## src/rtl/unit_pkg.sv

```systemverilog
// Shared types and helpers for the unit_nto1 binary neuron.
package unit_pkg;

    typedef enum logic [1:0] {
        S_IDLE,
        S_FWD,
        S_BWD,
        S_DONE
    } unit_state_t;

    localparam int unsigned POP_MAX_W = 64;

    function automatic int unsigned popcount(input logic [POP_MAX_W-1:0] v);
        int unsigned n;
        n = 0;
        for (int unsigned i = 0; i < POP_MAX_W; i++) begin
            n += 32'(v[i]);
        end
        return n;
    endfunction

endpackage

```

## src/rtl/xnor_popcount.sv

```systemverilog
// Combinational count of matching bits between one input slice and one weight slice.
module xnor_popcount
    import unit_pkg::*;
#(
    parameter int unsigned LANES = 2
) (
    input  logic [LANES-1:0]             fin_slice,
    input  logic [LANES-1:0]             w_slice,
    output logic [$clog2(LANES+1)-1:0]   match_cnt
);

    localparam int unsigned CW = $clog2(LANES + 1);

    logic [POP_MAX_W-1:0] match_vec;

    always_comb begin
        match_vec              = '0;
        match_vec[LANES-1:0]   = ~(fin_slice ^ w_slice);
        match_cnt              = CW'(popcount(match_vec));
    end

endmodule

```

## src/rtl/unit_nto1.sv

```systemverilog
// N-input binary neuron: lane-serial XNOR-popcount forward pass, error backward pass
// with optional weight update, and a serial weight daisy chain.
module unit_nto1
    import unit_pkg::*;
#(
    parameter int unsigned N_IN   = 8,
    parameter int unsigned LANES  = 2,
    parameter int unsigned THRESH = N_IN / 2
) (
    input  logic            clk_in,
    input  logic            rst_in,
    input  logic            oscillator,
    input  logic            fd_prop,
    input  logic            bk_prop,
    input  logic            learn_en,
    input  logic [N_IN-1:0] fin,
    input  logic            bin,
    input  logic            w_shift_en,
    input  logic            w_shift_in,
    output logic            control_out,
    output logic            fout,
    output logic            fout_valid,
    output logic [N_IN-1:0] bout,
    output logic            bout_valid,
    output logic            busy
);

    localparam int unsigned P  = N_IN / LANES;
    localparam int unsigned AW = $clog2(N_IN + 1);
    localparam int unsigned IW = (P > 1) ? $clog2(P) : 1;
    localparam int unsigned CW = $clog2(LANES + 1);
    localparam logic [AW-1:0] THR = AW'(THRESH);

    unit_state_t       state, state_next;
    logic [IW-1:0]     idx;
    logic [AW-1:0]     acc;
    logic [N_IN-1:0]   fin_q;
    logic [N_IN-1:0]   w;
    logic              bin_q;
    logic              learn_q;
    logic [N_IN-1:0]   bout_work;

    logic              fd_go, bk_go, last;
    logic [31:0]       base;
    logic [LANES-1:0]  fin_slice, w_slice;
    logic [CW-1:0]     match_cnt;
    logic [AW-1:0]     acc_sum;
    logic              fwd_result;
    logic              do_learn;
    logic [N_IN-1:0]   bout_merged;

    assign base      = 32'(idx) * LANES;
    assign fin_slice = fin_q[base +: LANES];
    assign w_slice   = w[base +: LANES];
    assign last      = (idx == IW'(P - 1));

    xnor_popcount #(.LANES(LANES)) u_pop (
        .fin_slice (fin_slice),
        .w_slice   (w_slice),
        .match_cnt (match_cnt)
    );

    assign acc_sum     = acc + AW'(match_cnt);
    assign fwd_result  = (acc_sum > THR) | ((acc_sum == THR) & oscillator);
    assign do_learn    = learn_q & (bin_q != fout);
    assign busy        = (state != S_IDLE);
    assign control_out = w[N_IN-1];

    // Backward bits accumulate in a shadow so bout only changes when the pass completes.
    always_comb begin
        bout_merged                   = bout_work;
        bout_merged[base +: LANES]    = ~(w_slice ^ {LANES{bin_q}});
    end

    always_comb begin
        state_next = state;
        fd_go      = 1'b0;
        bk_go      = 1'b0;
        case (state)
            S_IDLE: begin
                if (fd_prop) begin
                    fd_go      = 1'b1;
                    state_next = S_FWD;
                end else if (bk_prop) begin
                    bk_go      = 1'b1;
                    state_next = S_BWD;
                end
            end
            S_FWD:   if (last) state_next = S_DONE;
            S_BWD:   if (last) state_next = S_DONE;
            S_DONE:  state_next = S_IDLE;
            default: state_next = S_IDLE;
        endcase
    end

    always_ff @(posedge clk_in) begin
        if (!rst_in) state <= S_IDLE;
        else         state <= state_next;
    end

    always_ff @(posedge clk_in) begin
        if (!rst_in) begin
            idx        <= '0;
            acc        <= '0;
            fin_q      <= '0;
            w          <= '1;
            bin_q      <= 1'b0;
            learn_q    <= 1'b0;
            bout_work  <= '0;
            fout       <= 1'b0;
            fout_valid <= 1'b0;
            bout       <= '0;
            bout_valid <= 1'b0;
        end else begin
            fout_valid <= 1'b0;
            bout_valid <= 1'b0;
            case (state)
                S_IDLE: begin
                    if (fd_go) begin
                        fin_q <= fin;
                        acc   <= '0;
                        idx   <= '0;
                    end else if (bk_go) begin
                        bin_q   <= bin;
                        learn_q <= learn_en;
                        idx     <= '0;
                    end else if (w_shift_en) begin
                        w <= {w[N_IN-2:0], w_shift_in};
                    end
                end
                S_FWD: begin
                    acc <= acc_sum;
                    idx <= idx + 1'b1;
                    if (last) begin
                        fout       <= fwd_result;
                        fout_valid <= 1'b1;
                    end
                end
                S_BWD: begin
                    bout_work <= bout_merged;
                    idx       <= idx + 1'b1;
                    if (do_learn) w[base +: LANES] <= ~(fin_slice ^ {LANES{bin_q}});
                    if (last) begin
                        bout       <= bout_merged;
                        bout_valid <= 1'b1;
                    end
                end
                default: ;
            endcase
        end
    end

endmodule
```

## config.mk

```make
export PLATFORM = asap7
export DESIGN_NAME = unit_nto1
export DESIGN_NICKNAME = d
export VERILOG_FILES = /design/src/rtl/unit_pkg.sv /design/src/rtl/xnor_popcount.sv /design/src/rtl/unit_nto1.sv
export SDC_FILE = /design/constraint.sdc
export NUM_CORES = 1
export LEC_CHECK = 0
export ABC_AREA = 1
export BUFFER_PORTS_ARGS = -buffer_cell BUFx3_ASAP7_75t_R
export CAP_MARGIN = 20
export CORE_MARGIN = 3
export CORE_UTILIZATION = 60
export CORNER = BC
export CTS_CLUSTER_DIAMETER = 40
export DETAILED_ROUTE_END_ITERATION = 6
export HOLD_SLACK_MARGIN = 15.0
export PLACE_DENSITY = 0.86
export SYNTH_ARGS = -nofsm -noshare
export SYNTH_HDL_FRONTEND = slang
export SYNTH_SLANG_ARGS = --single-unit
```

## constraint.sdc

```tcl
# times in ps, capacitances in fF
create_clock -name clk_in -period 490 [get_ports clk_in]
set_clock_uncertainty 10 [all_clocks]
set_input_delay 49 -clock clk_in [delete_from_list [all_inputs] [get_ports clk_in]]
set_output_delay 49 -clock clk_in [all_outputs]
set_load 1 [all_outputs]
```

==> results of run 1 <==
==> routing by layer <==
layer / up-vias / track usage (%) / wire [µm]
M7: - / 0 / 0
M6: 0 / 0 / 0
M5: 0 / 1.12 / 18
M4: 16 / 2.41 / 73
M3: 104 / 8.43 / 316
M2: 1293 / 8.74 / 248
M1: 1034 / - / -
==> area by class of cell <==
| cell class | instances | area (µm²) | share of cell area (%) |
|---|---|---|---|
| Sequential cell | 43 | 12.5 | 30.4 |
| Multi-Input combinational cell | 196 | 20.7 | 50.2 |
| Tap cell | 56 | 1.63 | 3.96 |
| Clock buffer | 6 | 0.598 | 1.45 |
| Timing Repair Buffer | 39 | 3.27 | 7.92 |
| Inverter | 51 | 2.33 | 5.65 |
| Clock inverter | 2 | 0.175 | 0.424 |
==> synthesized netlist by cell type (4+ instances only) <==
master,n,area share [%]
INVx1,45,5.3
DFFHQNx1,43,34
AOI21x1,36,11
NAND2x1,29,6.9
NOR2x1,28,6.6
AO21x1,20,4.7
OAI21x1,19,6.0
AND2x2,15,3.6
OA21x2,13,3.6
OA211x2,7,2.2
NAND2x2,6,2.4
XOR2x2,6,2.6
INVx2,5,0.79
AND3x1,4,0.95
BUFx3,4,0.95
==> metrics by stage <==
stage               hold slack [ps]  cell area [µm²]
detailed placement             26.3             39.8
global route                   17.6             41.3
finish                         18.6             41.3
CTS                            18.0             41.3
floorplan                      25.1             36.9
global placement               26.1             39.8
==> report_power, final <==
group          total [mW]  leakage [nW]  switching [mW]  internal [mW]
sequential          0.214          6.75          0.0349          0.179
clock              0.0784         0.576          0.0475         0.0309
combinational       0.318          18.3           0.188          0.131
==> tightest hold or removal path, stage by stage <==
cell and delay (ps):
BUFx3 10, AND2x2 13, AOI21x1 6, OAI21x1 6
==> timing repair <==
item                      4_1_cts  5_1_grt
hold endpoints to repair       10        0
gates resized for setup         0        0
hold buffers                   10        0
==> kinds of logic after synthesis <==
logic type	count (synthesis)	synth area share (%)
and+or+nand+nor	87	22.3
buffers and inverters	64	9.98
adders and majority gates	1	0.552
AOI/OAI and AO/OA	102	30.6
DFF	43	33.9
xor gates and xnor gates	6	2.60
==> registers in the layout, indices dropped and copies added, names as in the netlist, 2 cells and up <==
name and cells:
idx 2, state 2, fin_q 8, w 8, bout_work 6, bout 8, acc 4
==> worst max-delay path by stage <==
stage | startpoint | endpoint
2_1_floorplan | idx[1] | acc[3]
3_3_place_gp | idx[0] | acc[3]
3_5_place_dp | idx[0] | acc[3]
4_1_cts | idx[0] | acc[3]
5_1_grt | idx[0] | acc[3]
6_report | idx[0] | acc[3]
==> flow_summary.ini, run 1 <==
[logic_synthesis]
synth_seq_area_share_pct = 33.9
async_flop_share_pct = 0
synth.avg_cell_area_um2 = 0.122
syn-num-nets = 321
syn_area_um2 = 36.9
synth.distinct_cells = 28
synth_warnings = 1
synthCells = 303
synth_flop_cell = DFFHQNx1
postSynthRegisterBits = 43

[worst_setup_path]
slowest_stage_delay_cp_ps = 86
critical_path_buf_inv_count = 1
critical_path.startpoint_type = register
worstSetupPathDepth = 12
setup.reg_to_reg.worst_slack_ps = 157
crit_path_category = register to register
worst_path_dominant_cell_family = flip-flops
rr_worst_depth = 12
cp.required_ps = 522
critPathCaptureType = register
crit_path_top_delay_cell = DFFHQNx1
worstReg2RegEnd = acc[3]
worst_ep_arrival_time_ps = 365
critPathMostFrequentCell = NOR2x1
reg2reg_launch_point = idx[0]
list_of_cells_traversed_by_the_critical_path = INVx2, NOR2x1, AOI22x1, NAND2x1, XOR2x2, FAx1, NOR2x1, NAND2x1, XOR2x2, NOR2x1, AO21x1, AND2x2
timing.critical_path.fanout_max = 16

[placed_design]
routabilityCongestion = 0.517
dp_cells = 375
dpl.hpwl_um = 523
numPortBuffers = 29
dp_slack_ps = 159

[final_layout]
most-common-layout-cells = INVx1 (45), DFFHQNx1 (43), AOI21x1 (36)
synthToLayoutAreaGrowth_pct = 11.7
most_common_cell_after_layout_fill_and_taps_aside = INVx1
antenna-diode-count = 0
drive_above_1_share_pct = 30.0
fill_cells = 315
instances_no_fill = 393
fin_nets = 354
final_util_pct = 70.2

[sta]
time_the_worst_path_needs_with_i_o_delays_and_setup_ps = 333
slew_headroom_pct = 49.1
tns_ps = 0
final_max_slew_viol_count = 0
achievable-frequency_ghz = 3.00
post-route-period-util_pct = 68.0
rsz_0062_raised_after_global_routing = false
setup_slack_ps = 157
fin_hold_viols = 0
setup_viol_count_final = 0
worst_slew_pin_slew_ps = 163

[worst_hold_path]
type_of_the_tightest_min_delay_check = input pin to register
origin_of_the_worst_min_delay_path = w_shift_in
whs_endpoint = w[0]
worstHoldPathCells = 4

[global_route]
grt_first_pass_wirelength_um = 1100
first_global_vias = 2366
grt_remaining_overflow = 0
grt.total_usage_pct = 4.27
pin_count_of_the_biggest_net_entering_global_routing = 24

[cts]
cts.reportedPaths.clkPinSlew_ps = 32
worst_skew_pair.late_latency_ps = 41
cts_max_level = 2
cts_tree = built
post_cts.repair.setup_buffers = 0
cts-root-buf = BUFx2
cts_buffers = 5
cts_num_sinks = 43
clockBufferDepth = 2

[detailed_routing]
initialDrtViolationCount = 76
route.detailed.drc = 0
detail_route.first_pass.iterations = 2
final_antenna_net_count = 0
detail_route.vias_per_cell = 6.23
dr_total_vias = 2447
wl_um = 655
route.detailed.wl_per_inst_um = 1.67

[floorplan]
placement_rows = 28
start_util_pct = 62.8
dieArea_um2 = 192
i_o_pin_total = 30
fp.dieH_um = 13.8
fp.coreArea_um2 = 58.8
die_wd_um = 13.8

[power_and_ir_drop]
power_density_nw_per_um2 = 14800
leakage_nw = 25.6
vdd_ir_drop_max_uv = 3470
post_layout_total_power_uw = 611

[status]
status = completed

[flow_run]
max_cap_violations = 0
Note: power is estimated with default switching activity, not from simulation.
==> run 2, diff against run 1 <==
--- a/config.mk
+++ b/config.mk
@@ -9,12 +9,12 @@
 export BUFFER_PORTS_ARGS = -buffer_cell BUFx3_ASAP7_75t_R
 export CAP_MARGIN = 20
 export CORE_MARGIN = 3
-export CORE_UTILIZATION = 60
+export CORE_UTILIZATION = 59
 export CORNER = BC
 export CTS_CLUSTER_DIAMETER = 40
 export DETAILED_ROUTE_END_ITERATION = 6
 export HOLD_SLACK_MARGIN = 15.0
-export PLACE_DENSITY = 0.86
+export PLACE_DENSITY = 0.84
 export SYNTH_ARGS = -nofsm -noshare
 export SYNTH_HDL_FRONTEND = slang
 export SYNTH_SLANG_ARGS = --single-unit
==> constraint.sdc (replaced) <==
# times in ps, capacitances in fF
create_clock -name clk_in -period 310 [get_ports clk_in]
set_clock_uncertainty 10 [all_clocks]
set_input_delay 31 -clock clk_in [delete_from_list [all_inputs] [get_ports clk_in]]
set_output_delay 31 -clock clk_in [all_outputs]
set_load 1 [all_outputs]
==> run 2 against run 1 <==
  * Non-clock buffer count grew 22
  * Critical endpoint unchanged
  * Design area grew 3.4%
  * Maximum frequency grew 13%
  * Total power grew 56%
  * Final cell count grew 5.3%
  * Flip-flop and latch count is the same
  * Combinational power grew 66%
  * Sequential share of layout area shrank 0.97 points
  * First-iteration DRC count shrank 13%
==> flow_summary.ini, run 2 (synthesized netlist as in run 1, its figures left out) <==
[cts]
clockBufferDepth = 2
cts_tree = built
cts.reportedPaths.clkPinSlew_ps = 28
cts_buffers = 5
post_cts.repair.setup_buffers = 0
cts_max_level = 2
worst_skew_pair.late_latency_ps = 40
cts-root-buf = BUFx2
cts_num_sinks = 43

[worst_setup_path]
critical_path_buf_inv_count = 0
crit_path_top_delay_cell = DFFHQNx1
list_of_cells_traversed_by_the_critical_path = NOR2x1, AOI22x1, NAND2x1, XOR2x2, FAx1, NOR2x1, NAND2x1, XOR2x2, NOR2x1, AO21x1, AND2x2
cp.required_ps = 340
timing.critical_path.fanout_max = 8
worst_path_dominant_cell_family = simple AND/OR/NAND/NOR gates
reg2reg_launch_point = idx[1]
worst_ep_arrival_time_ps = 325
critPathMostFrequentCell = NOR2x1
crit_path_category = register to register
critPathCaptureType = register
slowest_stage_delay_cp_ps = 64
cp-startpoint = idx[1]
critical_path.startpoint_type = register

[flow_run]
max_cap_violations = 0

[final_layout]
synthToLayoutAreaGrowth_pct = 15.5
final_util_pct = 71.6
sequential_cell_area_in_the_final_layout_um2 = 12.6
most_common_cell_after_layout_fill_and_taps_aside = INVx1
multi_input_comb_area_um2 = 20.7
fin_nets = 376
instances_no_fill = 414
drive_above_1_share_pct = 34.4
antenna-diode-count = 0
top_regs = bout x8, fin_q x8, w x8
fill_cells = 303
final_cell_area_um2 = 42.7
most-common-layout-cells = INVx1 (45), DFFHQNx1 (42), AOI21x1 (36)

[sta]
achievable-frequency_ghz = 3.40
post-route-period-util_pct = 95.0
fin_hold_viols = 0
worst_slew_pin_slew_ps = 167
final_max_slew_viol_count = 0
setup_slack_ps = 15.5
tns_ps = 0
slew_headroom_pct = 47.7
time_the_worst_path_needs_with_i_o_delays_and_setup_ps = 295
rsz_0062_raised_after_global_routing = false
fin_hold_ws_ps = 16.8
setup_viol_count_final = 0

[placed_design]
routabilityCongestion = 0.523
placed_area_um2 = 40.1
numPortBuffers = 29
dp_slack_ps = 13.3
dp_cells = 379
dpl.hpwl_um = 534

[detailed_routing]
detail_route.first_pass.iterations = 2
final_antenna_net_count = 0
detail_route.vias_per_cell = 6.14
initialDrtViolationCount = 66
route.detailed.wl_per_inst_um = 1.68
route.detailed.drc = 0
wl_um = 695
dr_total_vias = 2543

[global_route]
grt_remaining_overflow = 0
grt_first_pass_wirelength_um = 1170
first_global_vias = 2566
pin_count_of_the_biggest_net_entering_global_routing = 24
grt.total_usage_pct = 4.51

[power_and_ir_drop]
post_layout_total_power_uw = 955
leakage_nw = 26.7
vdd_ir_drop_max_uv = 5190
power_density_nw_per_um2 = 22400

[floorplan]
dieArea_um2 = 194
i_o_pin_total = 30
fp.coreArea_um2 = 59.6
die_wd_um = 13.9
placement_rows = 28
fp.dieH_um = 13.9
start_util_pct = 62.0

[worst_hold_path]
type_of_the_tightest_min_delay_check = input pin to register
origin_of_the_worst_min_delay_path = rst_in

[status]
status = completed
==> run 2: cell types whose count changed in the layout (fill, tap and decap cells not counted), sizes merged <==
cell,before,now
BUF,45,67
INV,53,52
==> run 2: final cells by class <==
type	instances	share of cell area [%]
Clock buffer	6	1.02
Clock inverter	1	0.171
Inverter	51	5.47
Multi-Input combinational cell	196	48.5
Sequential cell	43	29.4
Tap cell	56	3.83
Timing Repair Buffer	61	11.5
==> run 2: report_power, final <==
group	switching (mW)	total (mW)	leakage [nW]	internal [mW]
sequential	0.0478	0.332	6.79	0.284
combinational	0.310	0.528	19.6	0.219
clock	0.0668	0.0947	0.310	0.0279
total	0.424	0.955	26.7	0.531
==> run 2: final timing paths <==
kind                   end  slack [ps]  cells past startpoint
setup / recovery    acc[3]          15                     11
hold / removal    state[1]          17                      3
setup reg to reg    acc[3]          15                     11
hold reg to reg    bout[5]          27                      1
==> run 2: metal layers <==
metal	vias up	part of all wire [%]	routed length (µm)	global-route usage, %
M7	-	0	0	0
M6	0	0	0	0
M5	0	3.3	23	1.22
M4	22	11	76	2.48
M3	88	50	345	9.17
M2	1356	36	251	8.97
M1	1077	-	-	-
==> run 2: worst register-to-register path: stages (launching register included) <==
cell      delay, ps
DFFHQNx1         64
NOR2x1           33
AOI22x1          21
NAND2x1          19
XOR2x2           26
FAx1             26
NOR2x1           18
NAND2x1          12
XOR2x2           27
NOR2x1            8
AO21x1           17
AND2x2           14
==> run 2: what timing repair did <==
action / in CTS / in global routing
endpoints found under the hold margin: 19 / 0
setup endpoints to repair: 0 / 1
hold buffers: 28 / 0
gates resized for setup: 0 / 1
